[config.mk]
export PLATFORM = asap7
export DESIGN_NAME = instr_ctrl
export DESIGN_NICKNAME = d
export VERILOG_FILES = /design/src/rtl/instr_pkg.sv /design/src/rtl/cond_eval.sv /design/src/rtl/instr_ctrl.sv
export SDC_FILE = /design/constraint.sdc
export NUM_CORES = 1
export LEC_CHECK = 0
export ABC_AREA = 1
export BUFFER_PORTS_ARGS = -buffer_cell BUFx2_ASAP7_75t_R
export CORE_MARGIN = 1
export CORE_UTILIZATION = 40
export CORNER = WC
export CTS_CLUSTER_SIZE = 8
export DETAILED_ROUTE_END_ITERATION = 12
export PLACE_DENSITY = 0.68
export REMOVE_ABC_BUFFERS = 1
export SETUP_SLACK_MARGIN = 30.0
export SYNTH_ARGS = -nofsm -noshare
export SYNTH_HDL_FRONTEND = slang
export SYNTH_SLANG_ARGS = --single-unit
[constraint.sdc]
# times in ps, capacitances in fF
create_clock -name Clk -period 470 [get_ports Clk]
set_input_delay 23.5 -clock Clk [delete_from_list [all_inputs] [get_ports Clk]]
set_output_delay 23.5 -clock Clk [all_outputs]
set_load 0.5 [all_outputs]
[src/rtl/instr_pkg.sv]
// Shared encodings, ALU opcodes, condition codes, flag indices, FSM states
// and the instruction decoder used by instr_ctrl.
package instr_pkg;

  localparam logic [3:0] OP_REG   = 4'h0;
  localparam logic [3:0] OP_ANDI  = 4'h1;
  localparam logic [3:0] OP_ORI   = 4'h2;
  localparam logic [3:0] OP_XORI  = 4'h3;
  localparam logic [3:0] OP_HALT  = 4'h4;
  localparam logic [3:0] OP_ADDI  = 4'h5;
  localparam logic [3:0] OP_SUBI  = 4'h9;
  localparam logic [3:0] OP_CMPI  = 4'hB;
  localparam logic [3:0] OP_BCOND = 4'hC;
  localparam logic [3:0] OP_MOVI  = 4'hD;
  localparam logic [3:0] OP_LUI   = 4'hF;

  localparam logic [3:0] EXT_NOP = 4'h0;
  localparam logic [3:0] EXT_ADD = 4'h5;
  localparam logic [3:0] EXT_SUB = 4'h9;
  localparam logic [3:0] EXT_CMP = 4'hB;

  localparam logic [4:0] ALU_NOP = 5'h00;
  localparam logic [4:0] ALU_AND = 5'h01;
  localparam logic [4:0] ALU_OR  = 5'h02;
  localparam logic [4:0] ALU_XOR = 5'h03;
  localparam logic [4:0] ALU_ADD = 5'h05;
  localparam logic [4:0] ALU_SUB = 5'h09;
  localparam logic [4:0] ALU_CMP = 5'h0B;
  localparam logic [4:0] ALU_MOV = 5'h0D;

  localparam logic [3:0] COND_EQ = 4'h0;
  localparam logic [3:0] COND_NE = 4'h1;
  localparam logic [3:0] COND_CS = 4'h2;
  localparam logic [3:0] COND_CC = 4'h3;
  localparam logic [3:0] COND_HI = 4'h4;
  localparam logic [3:0] COND_LS = 4'h5;
  localparam logic [3:0] COND_GT = 4'h6;
  localparam logic [3:0] COND_LE = 4'h7;
  localparam logic [3:0] COND_FS = 4'h8;
  localparam logic [3:0] COND_FC = 4'h9;
  localparam logic [3:0] COND_LO = 4'hA;
  localparam logic [3:0] COND_HS = 4'hB;
  localparam logic [3:0] COND_LT = 4'hC;
  localparam logic [3:0] COND_GE = 4'hD;
  localparam logic [3:0] COND_UC = 4'hE;
  localparam logic [3:0] COND_NV = 4'hF;

  localparam int FLAG_C = 4;
  localparam int FLAG_L = 3;
  localparam int FLAG_F = 2;
  localparam int FLAG_Z = 1;
  localparam int FLAG_N = 0;

  typedef enum logic [1:0] {
    ST_FETCH  = 2'd0,
    ST_DECODE = 2'd1,
    ST_EXEC   = 2'd2,
    ST_HALT   = 2'd3
  } state_e;

  typedef struct packed {
    logic [3:0]  rdest;
    logic [3:0]  rsrc;
    logic [15:0] imm;
    logic        imm_s;
    logic [4:0]  opcode;
    logic        en;
    logic        cap_flags;
    logic        is_bcond;
    logic        is_halt;
  } dec_t;

  // Anything not matched below leaves the all-zero controls, i.e. a NOP.
  function automatic dec_t decode_instr(input logic [15:0] ir);
    dec_t       d;
    logic [3:0] op;
    logic [3:0] ext;
    logic [7:0] imm8;
    op      = ir[15:12];
    ext     = ir[7:4];
    imm8    = ir[7:0];
    d       = '0;
    d.rdest = ir[11:8];
    d.rsrc  = ir[3:0];
    case (op)
      OP_REG: begin
        d.opcode    = {1'b0, ext};
        d.en        = (ext != EXT_NOP) && (ext != EXT_CMP);
        d.cap_flags = (ext == EXT_ADD) || (ext == EXT_SUB) || (ext == EXT_CMP);
      end
      OP_ANDI, OP_ORI, OP_XORI, OP_MOVI: begin
        d.opcode = {1'b0, op};
        d.imm_s  = 1'b1;
        d.imm    = {8'h00, imm8};
        d.en     = 1'b1;
      end
      OP_ADDI, OP_SUBI, OP_CMPI: begin
        d.opcode    = {1'b0, op};
        d.imm_s     = 1'b1;
        d.imm       = {{8{imm8[7]}}, imm8};
        d.en        = (op != OP_CMPI);
        d.cap_flags = 1'b1;
      end
      OP_LUI: begin
        d.opcode = ALU_MOV;
        d.imm_s  = 1'b1;
        d.imm    = {imm8, 8'h00};
        d.en     = 1'b1;
      end
      OP_BCOND: d.is_bcond = 1'b1;
      OP_HALT:  d.is_halt  = (ext == EXT_NOP);
      default:  ;
    endcase
    return d;
  endfunction

endpackage

[src/rtl/cond_eval.sv]
// Branch condition evaluator: maps a 4-bit condition code and the latched
// {C,L,F,Z,N} flags to a taken bit. Purely combinational.
module cond_eval
  import instr_pkg::*;
(
  input  logic [3:0] cond,
  input  logic [4:0] flags,
  output logic       taken
);

  logic c_f, l_f, f_f, z_f, n_f;

  assign c_f = flags[FLAG_C];
  assign l_f = flags[FLAG_L];
  assign f_f = flags[FLAG_F];
  assign z_f = flags[FLAG_Z];
  assign n_f = flags[FLAG_N];

  always_comb begin
    taken = 1'b0;
    case (cond)
      COND_EQ: taken = z_f;
      COND_NE: taken = !z_f;
      COND_CS: taken = c_f;
      COND_CC: taken = !c_f;
      COND_HI: taken = l_f;
      COND_LS: taken = !l_f;
      COND_GT: taken = n_f;
      COND_LE: taken = !n_f;
      COND_FS: taken = f_f;
      COND_FC: taken = !f_f;
      COND_LO: taken = !l_f && !z_f;
      COND_HS: taken = l_f || z_f;
      COND_LT: taken = !n_f && !z_f;
      COND_GE: taken = n_f || z_f;
      COND_UC: taken = 1'b1;
      COND_NV: taken = 1'b0;
      default: taken = 1'b0;
    endcase
  end

endmodule

[src/rtl/instr_ctrl.sv]
// Fetch/decode/execute controller driving the register-file/ALU datapath.
// Define INSTR_CTRL_BRANCH_EN to build conditional branches (cond_eval).
module instr_ctrl
  import instr_pkg::*;
#(
  parameter logic [15:0] RESET_PC = 16'h0000
) (
  input  logic        Clk,
  input  logic        Rst,
  output logic        instr_req,
  output logic [15:0] instr_addr,
  input  logic        instr_ack,
  input  logic [15:0] instr_data,
  output logic [3:0]  RdestRegLoc,
  output logic [3:0]  RsrcRegLoc,
  output logic [15:0] Imm,
  output logic        Imm_s,
  output logic [4:0]  OpCode,
  output logic        En,
  input  logic [4:0]  Flags,
  output logic [15:0] pc,
  output logic        halted,
  output logic [1:0]  dbg_state,
  output logic [4:0]  dbg_flags
);

  state_e      state_q, state_d;
  logic [15:0] ir_q, ir_d;
  logic [15:0] pc_q, pc_d;
  logic [4:0]  flags_q, flags_d;
  logic [3:0]  rdest_q, rdest_d;
  logic [3:0]  rsrc_q, rsrc_d;
  logic [15:0] imm_q, imm_d;
  logic        imm_s_q, imm_s_d;
  logic [4:0]  opcode_q, opcode_d;
  logic        en_q, en_d;
  logic        halted_q, halted_d;
  logic [15:0] next_pc;
  dec_t        dec;

  assign dec = decode_instr(ir_q);

`ifdef INSTR_CTRL_BRANCH_EN
  logic cond_taken;

  cond_eval u_cond_eval (
    .cond  (ir_q[11:8]),
    .flags (flags_q),
    .taken (cond_taken)
  );

  assign next_pc = (dec.is_bcond && cond_taken) ? pc_q + {{8{ir_q[7]}}, ir_q[7:0]}
                                                : pc_q + 16'd1;
`else
  assign next_pc = pc_q + 16'd1;
`endif

  // Fetch handshake: instr_req is high for every FETCH cycle with instr_addr
  // held at pc; the word transfers on the first edge where instr_ack is also
  // high. instr_ack in any other state is ignored.
  always_comb begin
    state_d  = state_q;
    ir_d     = ir_q;
    pc_d     = pc_q;
    flags_d  = flags_q;
    rdest_d  = rdest_q;
    rsrc_d   = rsrc_q;
    imm_d    = imm_q;
    imm_s_d  = imm_s_q;
    opcode_d = opcode_q;
    en_d     = 1'b0;
    halted_d = halted_q;
    case (state_q)
      ST_FETCH: begin
        if (instr_ack) begin
          ir_d    = instr_data;
          state_d = ST_DECODE;
        end
      end
      ST_DECODE: begin
        rdest_d  = dec.rdest;
        rsrc_d   = dec.rsrc;
        imm_d    = dec.imm;
        imm_s_d  = dec.imm_s;
        opcode_d = dec.opcode;
        en_d     = dec.en;
        state_d  = ST_EXEC;
      end
      ST_EXEC: begin
        if (dec.cap_flags) flags_d = Flags;
        pc_d = next_pc;
        if (dec.is_halt) begin
          state_d  = ST_HALT;
          halted_d = 1'b1;
        end else begin
          state_d = ST_FETCH;
        end
      end
      ST_HALT: ;
      default: state_d = ST_FETCH;
    endcase
  end

  always_ff @(posedge Clk) begin
    if (!Rst) begin
      state_q  <= ST_FETCH;
      ir_q     <= 16'h0000;
      pc_q     <= RESET_PC;
      flags_q  <= 5'b0;
      rdest_q  <= 4'h0;
      rsrc_q   <= 4'h0;
      imm_q    <= 16'h0000;
      imm_s_q  <= 1'b0;
      opcode_q <= 5'h00;
      en_q     <= 1'b0;
      halted_q <= 1'b0;
    end else begin
      state_q  <= state_d;
      ir_q     <= ir_d;
      pc_q     <= pc_d;
      flags_q  <= flags_d;
      rdest_q  <= rdest_d;
      rsrc_q   <= rsrc_d;
      imm_q    <= imm_d;
      imm_s_q  <= imm_s_d;
      opcode_q <= opcode_d;
      en_q     <= en_d;
      halted_q <= halted_d;
    end
  end

  assign instr_req   = (state_q == ST_FETCH);
  assign instr_addr  = pc_q;
  assign pc          = pc_q;
  assign RdestRegLoc = rdest_q;
  assign RsrcRegLoc  = rsrc_q;
  assign Imm         = imm_q;
  assign Imm_s       = imm_s_q;
  assign OpCode      = opcode_q;
  assign En          = en_q;
  assign halted      = halted_q;
  assign dbg_state   = state_q;
  assign dbg_flags   = flags_q;

endmodule
==> out/qor.yml, run 1 <==
reg2reg_from: "dbg_state[1]$_SDFFE_PN0P_"
fin_crit_sh_pct: 87.1
hp-start: "instr_ack"
min_path_cells: 4
max_freq_mhz: 2440
r2r-end: "dbg_flags[2]$_SDFFE_PN0P_"
drv_slew: 0
p_seq_share_pct: 47.4
cp-end-kind: "flop"
synth_top_area_share_pct: 37.6
fin_crit_ps: 409
fillCellCount: 708
synthCells: 462
clk_pin_slew_worst_paths_ps: 30
clock_power_share_pct: 32.2
antenna_cells: 0
synth.top_cells.by_area: "DFFHQNx1, NOR2x1, BUFx2, INVx1, OAI21x1"
slowest_stage: "DFFHQNx1"
dr.pass1.iters: 4
synth_area_sq_um: 54.3
crit_type: "reg2reg"
grt_usage_pct: 7.02
status: "complete, no violations"
synth_common_cells: "INVx1, DFFHQNx1, BUFx2"
gp_congestion: 0.544
start_util_pct: 41.2
cts_buffer_depth: 2
grt_max_degree: 39
max_stage_delay_ps: 113
grt_first_pass_wirelength_um: 1660
rows: 42
skew_ps: 6.41
ys_seq_area_share_pct: 37.6
die_x_um: 13.6
critical_path.startpoint_type: "flop"
place_hpwl_um: 805
ys_async_sr_fraction_pct: 0
ys_warn_count: 1
drc: 0
crit_required_ps: 539
vias: 3852
holdPathEnd: "dbg_state[1]$_SDFFE_PN0P_"
hp-class: "in2reg"
critPathMaxFanout: 20
htreeDepth: 3
worst_pin_slew_ps: 227
comb_power_share_pct: 20.3
drv_cap: 0
yosysMostFrequentCell: "INVx1"
crit_arrival_ps: 478
synth-seq-cells: 70
coreArea_sq_um: 132
ir_drop_v: 0.00204
numCtsBuffers: 9
wl_um: 1040
die_area_sq_um: 186
final_hold_viol_count: 0
cts-root-buf: "BUFx4"
cts_tree: "built"
ys.flop_type: "DFFHQNx1"
worst_slack_ps: 60.6
switching_share_pct: 27.5
insertion_delay_ps: 90
crit_chain: "INVx1, BUFx3, NAND2x1, AOI21x1, OAI21x1, NOR2x1"
yosys.area.top_type: "DFFHQNx1"
drive_gt1_share_pct: 35.3
post-place-ws_ps: 35.5
setup-tns-final_ps: 0
syn2layout_area_growth_pct: 15.3
grt_setup_unrepaired: "false"
r2r_cells: 6
cellInternalPower_mw: 0.243
io_buffers: 94
yosysUniqueCellTypes: 28
slew-limit-headroom_pct: 29.2
grt_pass1_vias: 3721
chipHeight_um: 13.6
numClockSinks: 70
wl_per_cell_um: 1.69
syn_avg_cell_area_sq_um: 0.117
p_sw_mw: 0.0925
viasPerCell: 6.24
ant_nets: 0
cts_setup_buffers: 0
p_per_area_nw_per_um2: 5380
p_leak_nw: 810
drtIter0Drc: 81
ioPinCount: 96
overflow: 0
final_nets: 552
rrSetupSlack_ps: 61
setup_viol: 0
==> metrics by stage <==
step / utilization [%] / hold WS (ps) / total power, mW / area, sq um / std cells
finish: 47.5 / 6.77 / 0.336 / 62.5 / 617
global route: 47.5 / 1.48 / 0.346 / 62.5 / 617
CTS: 47.5 / 3.05 / 0.337 / 62.5 / 617
detailed placement: 45.3 / 65.1 / 0.232 / 59.6 / 589
global placement: 45.3 / 64.7 / 0.231 / 59.6 / 589
floorplan: - / 24.4 / 0.212 / 49.8 / 404
==> kinds of logic after synthesis <==
group                  count (synthesis)  share of synthesized area, %
buffers and inverters                143                          15.2
AND/OR/NAND/NOR                      131                          23.5
AO/OA/AOI/OAI                        116                          23.2
flip-flops                            70                          37.6
XOR/XNOR                               1                         0.296
other                                  1                        0.0806
==> worst max-delay path: cells and delay by family (launching register included) <==
family,cells,cell delay [ps]
and+or+nand+nor,2,80
DFF,1,113
AOI/OAI and AO/OA,2,93
buffers and inverters,2,104
==> how the worst max path moves through the flow <==
stage	startpoint	end	slack (ps)	depth (start not counted)
3_3_place_gp	dbg_state[1]$_SDFFE_PN0P_	dbg_flags[0]$_SDFFE_PN0P_	43	6
2_1_floorplan	dbg_state[1]$_SDFFE_PN0P_	Imm[10]$_SDFFE_PN0P_	-219	6
3_5_place_dp	dbg_state[1]$_SDFFE_PN0P_	dbg_flags[2]$_SDFFE_PN0P_	35	6
4_1_cts	dbg_state[1]$_SDFFE_PN0P_	dbg_flags[2]$_SDFFE_PN0P_	35	6
6_report	dbg_state[1]$_SDFFE_PN0P_	dbg_flags[2]$_SDFFE_PN0P_	61	6
5_1_grt	dbg_state[1]$_SDFFE_PN0P_	dbg_flags[2]$_SDFFE_PN0P_	45	6
==> layer usage <==
metal	wire [um]	share of wire (%)	vias to the layer above	track usage (%)
M1	-	-	1576	-
M2	409	39	2011	15.0
M3	489	47	191	13.9
M4	85	8.2	74	2.41
M5	56	5.4	0	2.97
M6	0	0	0	0
M7	0	0	-	0
==> flip-flops by register name, indices dropped and copies added, names as in the netlist <==
signal,flops
instr_addr,16
dbg_state,2
Imm,16
RsrcRegLoc,4
En,1
OpCode,4
ir_q,16
RdestRegLoc,4
Imm_s,1
dbg_flags,5
halted,1
==> power by group through the flow <==
stage | Combinational, mW | Sequential (mW) | Clock, mW
4_1_cts | 0.0685 | 0.160 | 0.109
2_1_floorplan | 0.0468 | 0.166 | 0
3_5_place_dp | 0.0670 | 0.165 | 0
5_1_grt | 0.0720 | 0.160 | 0.114
3_3_place_gp | 0.0664 | 0.165 | 0
6_report | 0.0683 | 0.160 | 0.108
==> area by class of cell <==
cell class	count	area, sq um	share of cell area, %
multi-input combinational	248	25.5	40.8
sequential	70	20.4	32.6
timing repair buffer	113	8.27	13.2
inverter	85	3.82	6.11
tap	84	2.45	3.92
clock buffer	15	1.94	3.10
clock inverter	1	0.0729	0.117
tie	1	0.0437	0.0699
==> what timing repair did <==
item / CTS / global route
gates resized for setup: 0 / 1
endpoints found under the hold margin: 10 / 0
hold buffers: 12 / 0
endpoints found under the setup margin: 0 / 5
==> layout by cell type (no fill, tap or decap), types with 4 or more instances in the layout <==
cell and count:
OR4x1 16, AOI21x1 21, OA211x2 18, AND2x2 6, OR3x1 5, BUFx4 9
OA21x2 24, AO21x1 21, NOR2x1 47, NAND3x1 4, DFFHQNx1 70, NAND2x1 26
INVx1 82, OAI21x1 30, BUFx2 113, NOR3x1 4, AND3x1 14
Power figures use the tool's default switching activity.
==> run 2: changes to the inputs <==
CORE_ASPECT_RATIO = 1.5   (was unset)
==> out/qor.yml, run 2 (same netlist as run 1, synthesis figures left out) <==
crit_chain: "NAND2x1, NOR3x1, NAND2x1, INVx1, OAI21x1, NOR2x1, NOR2x1"
ioPinCount: 96
p_per_area_nw_per_um2: 5340
max_stage_delay_ps: 117
r2r_cells: 7
worst_pin_slew_ps: 228
grt_pass1_vias: 3688
grt_usage_pct: 7.08
drtIter0Drc: 83
dp.cells: 610
status: "complete, no violations"
ant_nets: 0
drive_gt1_share_pct: 35.4
min_path_cells: 3
place_area_sq_um: 60.3
hp-start: "instr_data[2]"
final_hold_viol_count: 0
mostFrequentLayoutCell: "BUFx2"
chipHeight_um: 16.3
rows: 52
cts_buffer_depth: 2
skew_ps: 6.48
numClockSinks: 70
gp_congestion: 0.538
crit_type: "reg2reg"
setup_viol: 0
dr.pass1.iters: 4
final_nets: 554
overflow: 0
slew-limit-headroom_pct: 28.7
ir_drop_v: 0.00169
final_cell_mix: "BUFx2, INVx1, DFFHQNx1"
cp-end-kind: "flop"
numCtsBuffers: 9
crit_required_ps: 539
die_x_um: 11.5
coreArea_sq_um: 133
hp-class: "in2reg"
io_buffers: 94
post-place-ws_ps: 42.0
total_power_mw: 0.338
critical_path.startpoint_type: "flop"
max_freq_mhz: 2420
p_leak_nw: 813
die_area_sq_um: 187
viasPerCell: 6.00
insertion_delay_ps: 92
drv_cap: 0
worst_slack_ps: 56.4
rrSetupSlack_ps: 56
fin_crit_sh_pct: 88.0
antenna_cells: 0
cts-root-buf: "BUFx4"
final_area_sq_um: 63.3
htreeDepth: 3
place_hpwl_um: 833
vias: 3826
r2r-end: "dbg_flags[4]$_SDFFE_PN0P_"
crit_arrival_ps: 483
wl_um: 1070
critPathMaxFanout: 6
slowest_stage: "DFFHQNx1"
wl_per_cell_um: 1.68
drc: 0
start_util_pct: 40.9
grt_setup_unrepaired: "false"
grt_max_degree: 30
syn2layout_area_growth_pct: 16.6
stdcell_count: 638
grt_first_pass_wirelength_um: 1710
holdPathEnd: "ir_q[2]$_SDFFE_PN0P_"
post-route-util_pct: 47.7
drv_slew: 0
reg2reg_from: "ir_q[12]$_SDFFE_PN0P_"
fin_crit_ps: 414
fillCellCount: 729
clk_pin_slew_worst_paths_ps: 34
cts_tree: "built"
run 2: per-stage QoR:
stage               hold WS, ps  TNS, ps
floorplan                  24.4    -3354
global placement           64.6        0
detailed placement         65.7        0
CTS                        3.70        0
global route              0.268        0
finish                     5.95        0
run 2: what timing repair did:
action                                 CTS  global route
resized for setup                        0             1
hold buffers                            12             1
setup endpoints to repair                0             5
setup buffers                            0             0
endpoints found under the hold margin    6             1
run 2: layout make-up:
cell class	instances	area [sq um]	area share [%]
Clock buffer	14	1.95	3.09
Clock inverter	1	0.0729	0.115
Inverter	85	3.82	6.04
Multi-Input combinational cell	248	25.5	40.4
Sequential cell	70	20.4	32.3
Tap cell	104	3.03	4.79
Tie cell	1	0.0437	0.0691
Timing Repair Buffer	115	8.40	13.3
run 2: worst max-delay path by stage:
| stage | cells after the start | to | from |
|---|---|---|---|
| CTS | 6 | dbg_flags[4]$_SDFFE_PN0P_ | dbg_state[1]$_SDFFE_PN0P_ |
| finish | 7 | dbg_flags[4]$_SDFFE_PN0P_ | ir_q[12]$_SDFFE_PN0P_ |
| detailed placement | 6 | dbg_flags[4]$_SDFFE_PN0P_ | dbg_state[1]$_SDFFE_PN0P_ |
| floorplan | 6 | Imm[10]$_SDFFE_PN0P_ | dbg_state[1]$_SDFFE_PN0P_ |
| global placement | 6 | dbg_flags[1]$_SDFFE_PN0P_ | dbg_state[1]$_SDFFE_PN0P_ |
| global route | 7 | dbg_flags[4]$_SDFFE_PN0P_ | ir_q[12]$_SDFFE_PN0P_ |
run 2: worst max-delay path, delay by kind of cell, from the launching register on:
kind	cells	cell delay [ps]
AO/OA/AOI/OAI	1	50
buffers and inverters	1	21
flip-flops	1	117
AND/OR/NAND/NOR	5	202
run 2: report_power, final:
part           leakage (nW)  total (mW)  switching (mW)  internal, mW
logic                   593      0.0684          0.0378        0.0300
clock network          37.1       0.110          0.0474        0.0628
registers               183       0.160         0.00678         0.153
run 2: metal layers:
| layer | vias up | global-route usage, % | share of wire [%] | wire length, um |
|---|---|---|---|---|
| M7 | - | 0 | 0 | 0 |
| M3 | 180 | 15.9 | 53 | 567 |
| M6 | 0 | 0 | 0 | 0 |
| M4 | 75 | 2.39 | 6.1 | 65 |
| M5 | 0 | 2.93 | 5.7 | 61 |
| M1 | 1579 | - | - | - |
| M2 | 1992 | 12.9 | 35 | 379 |
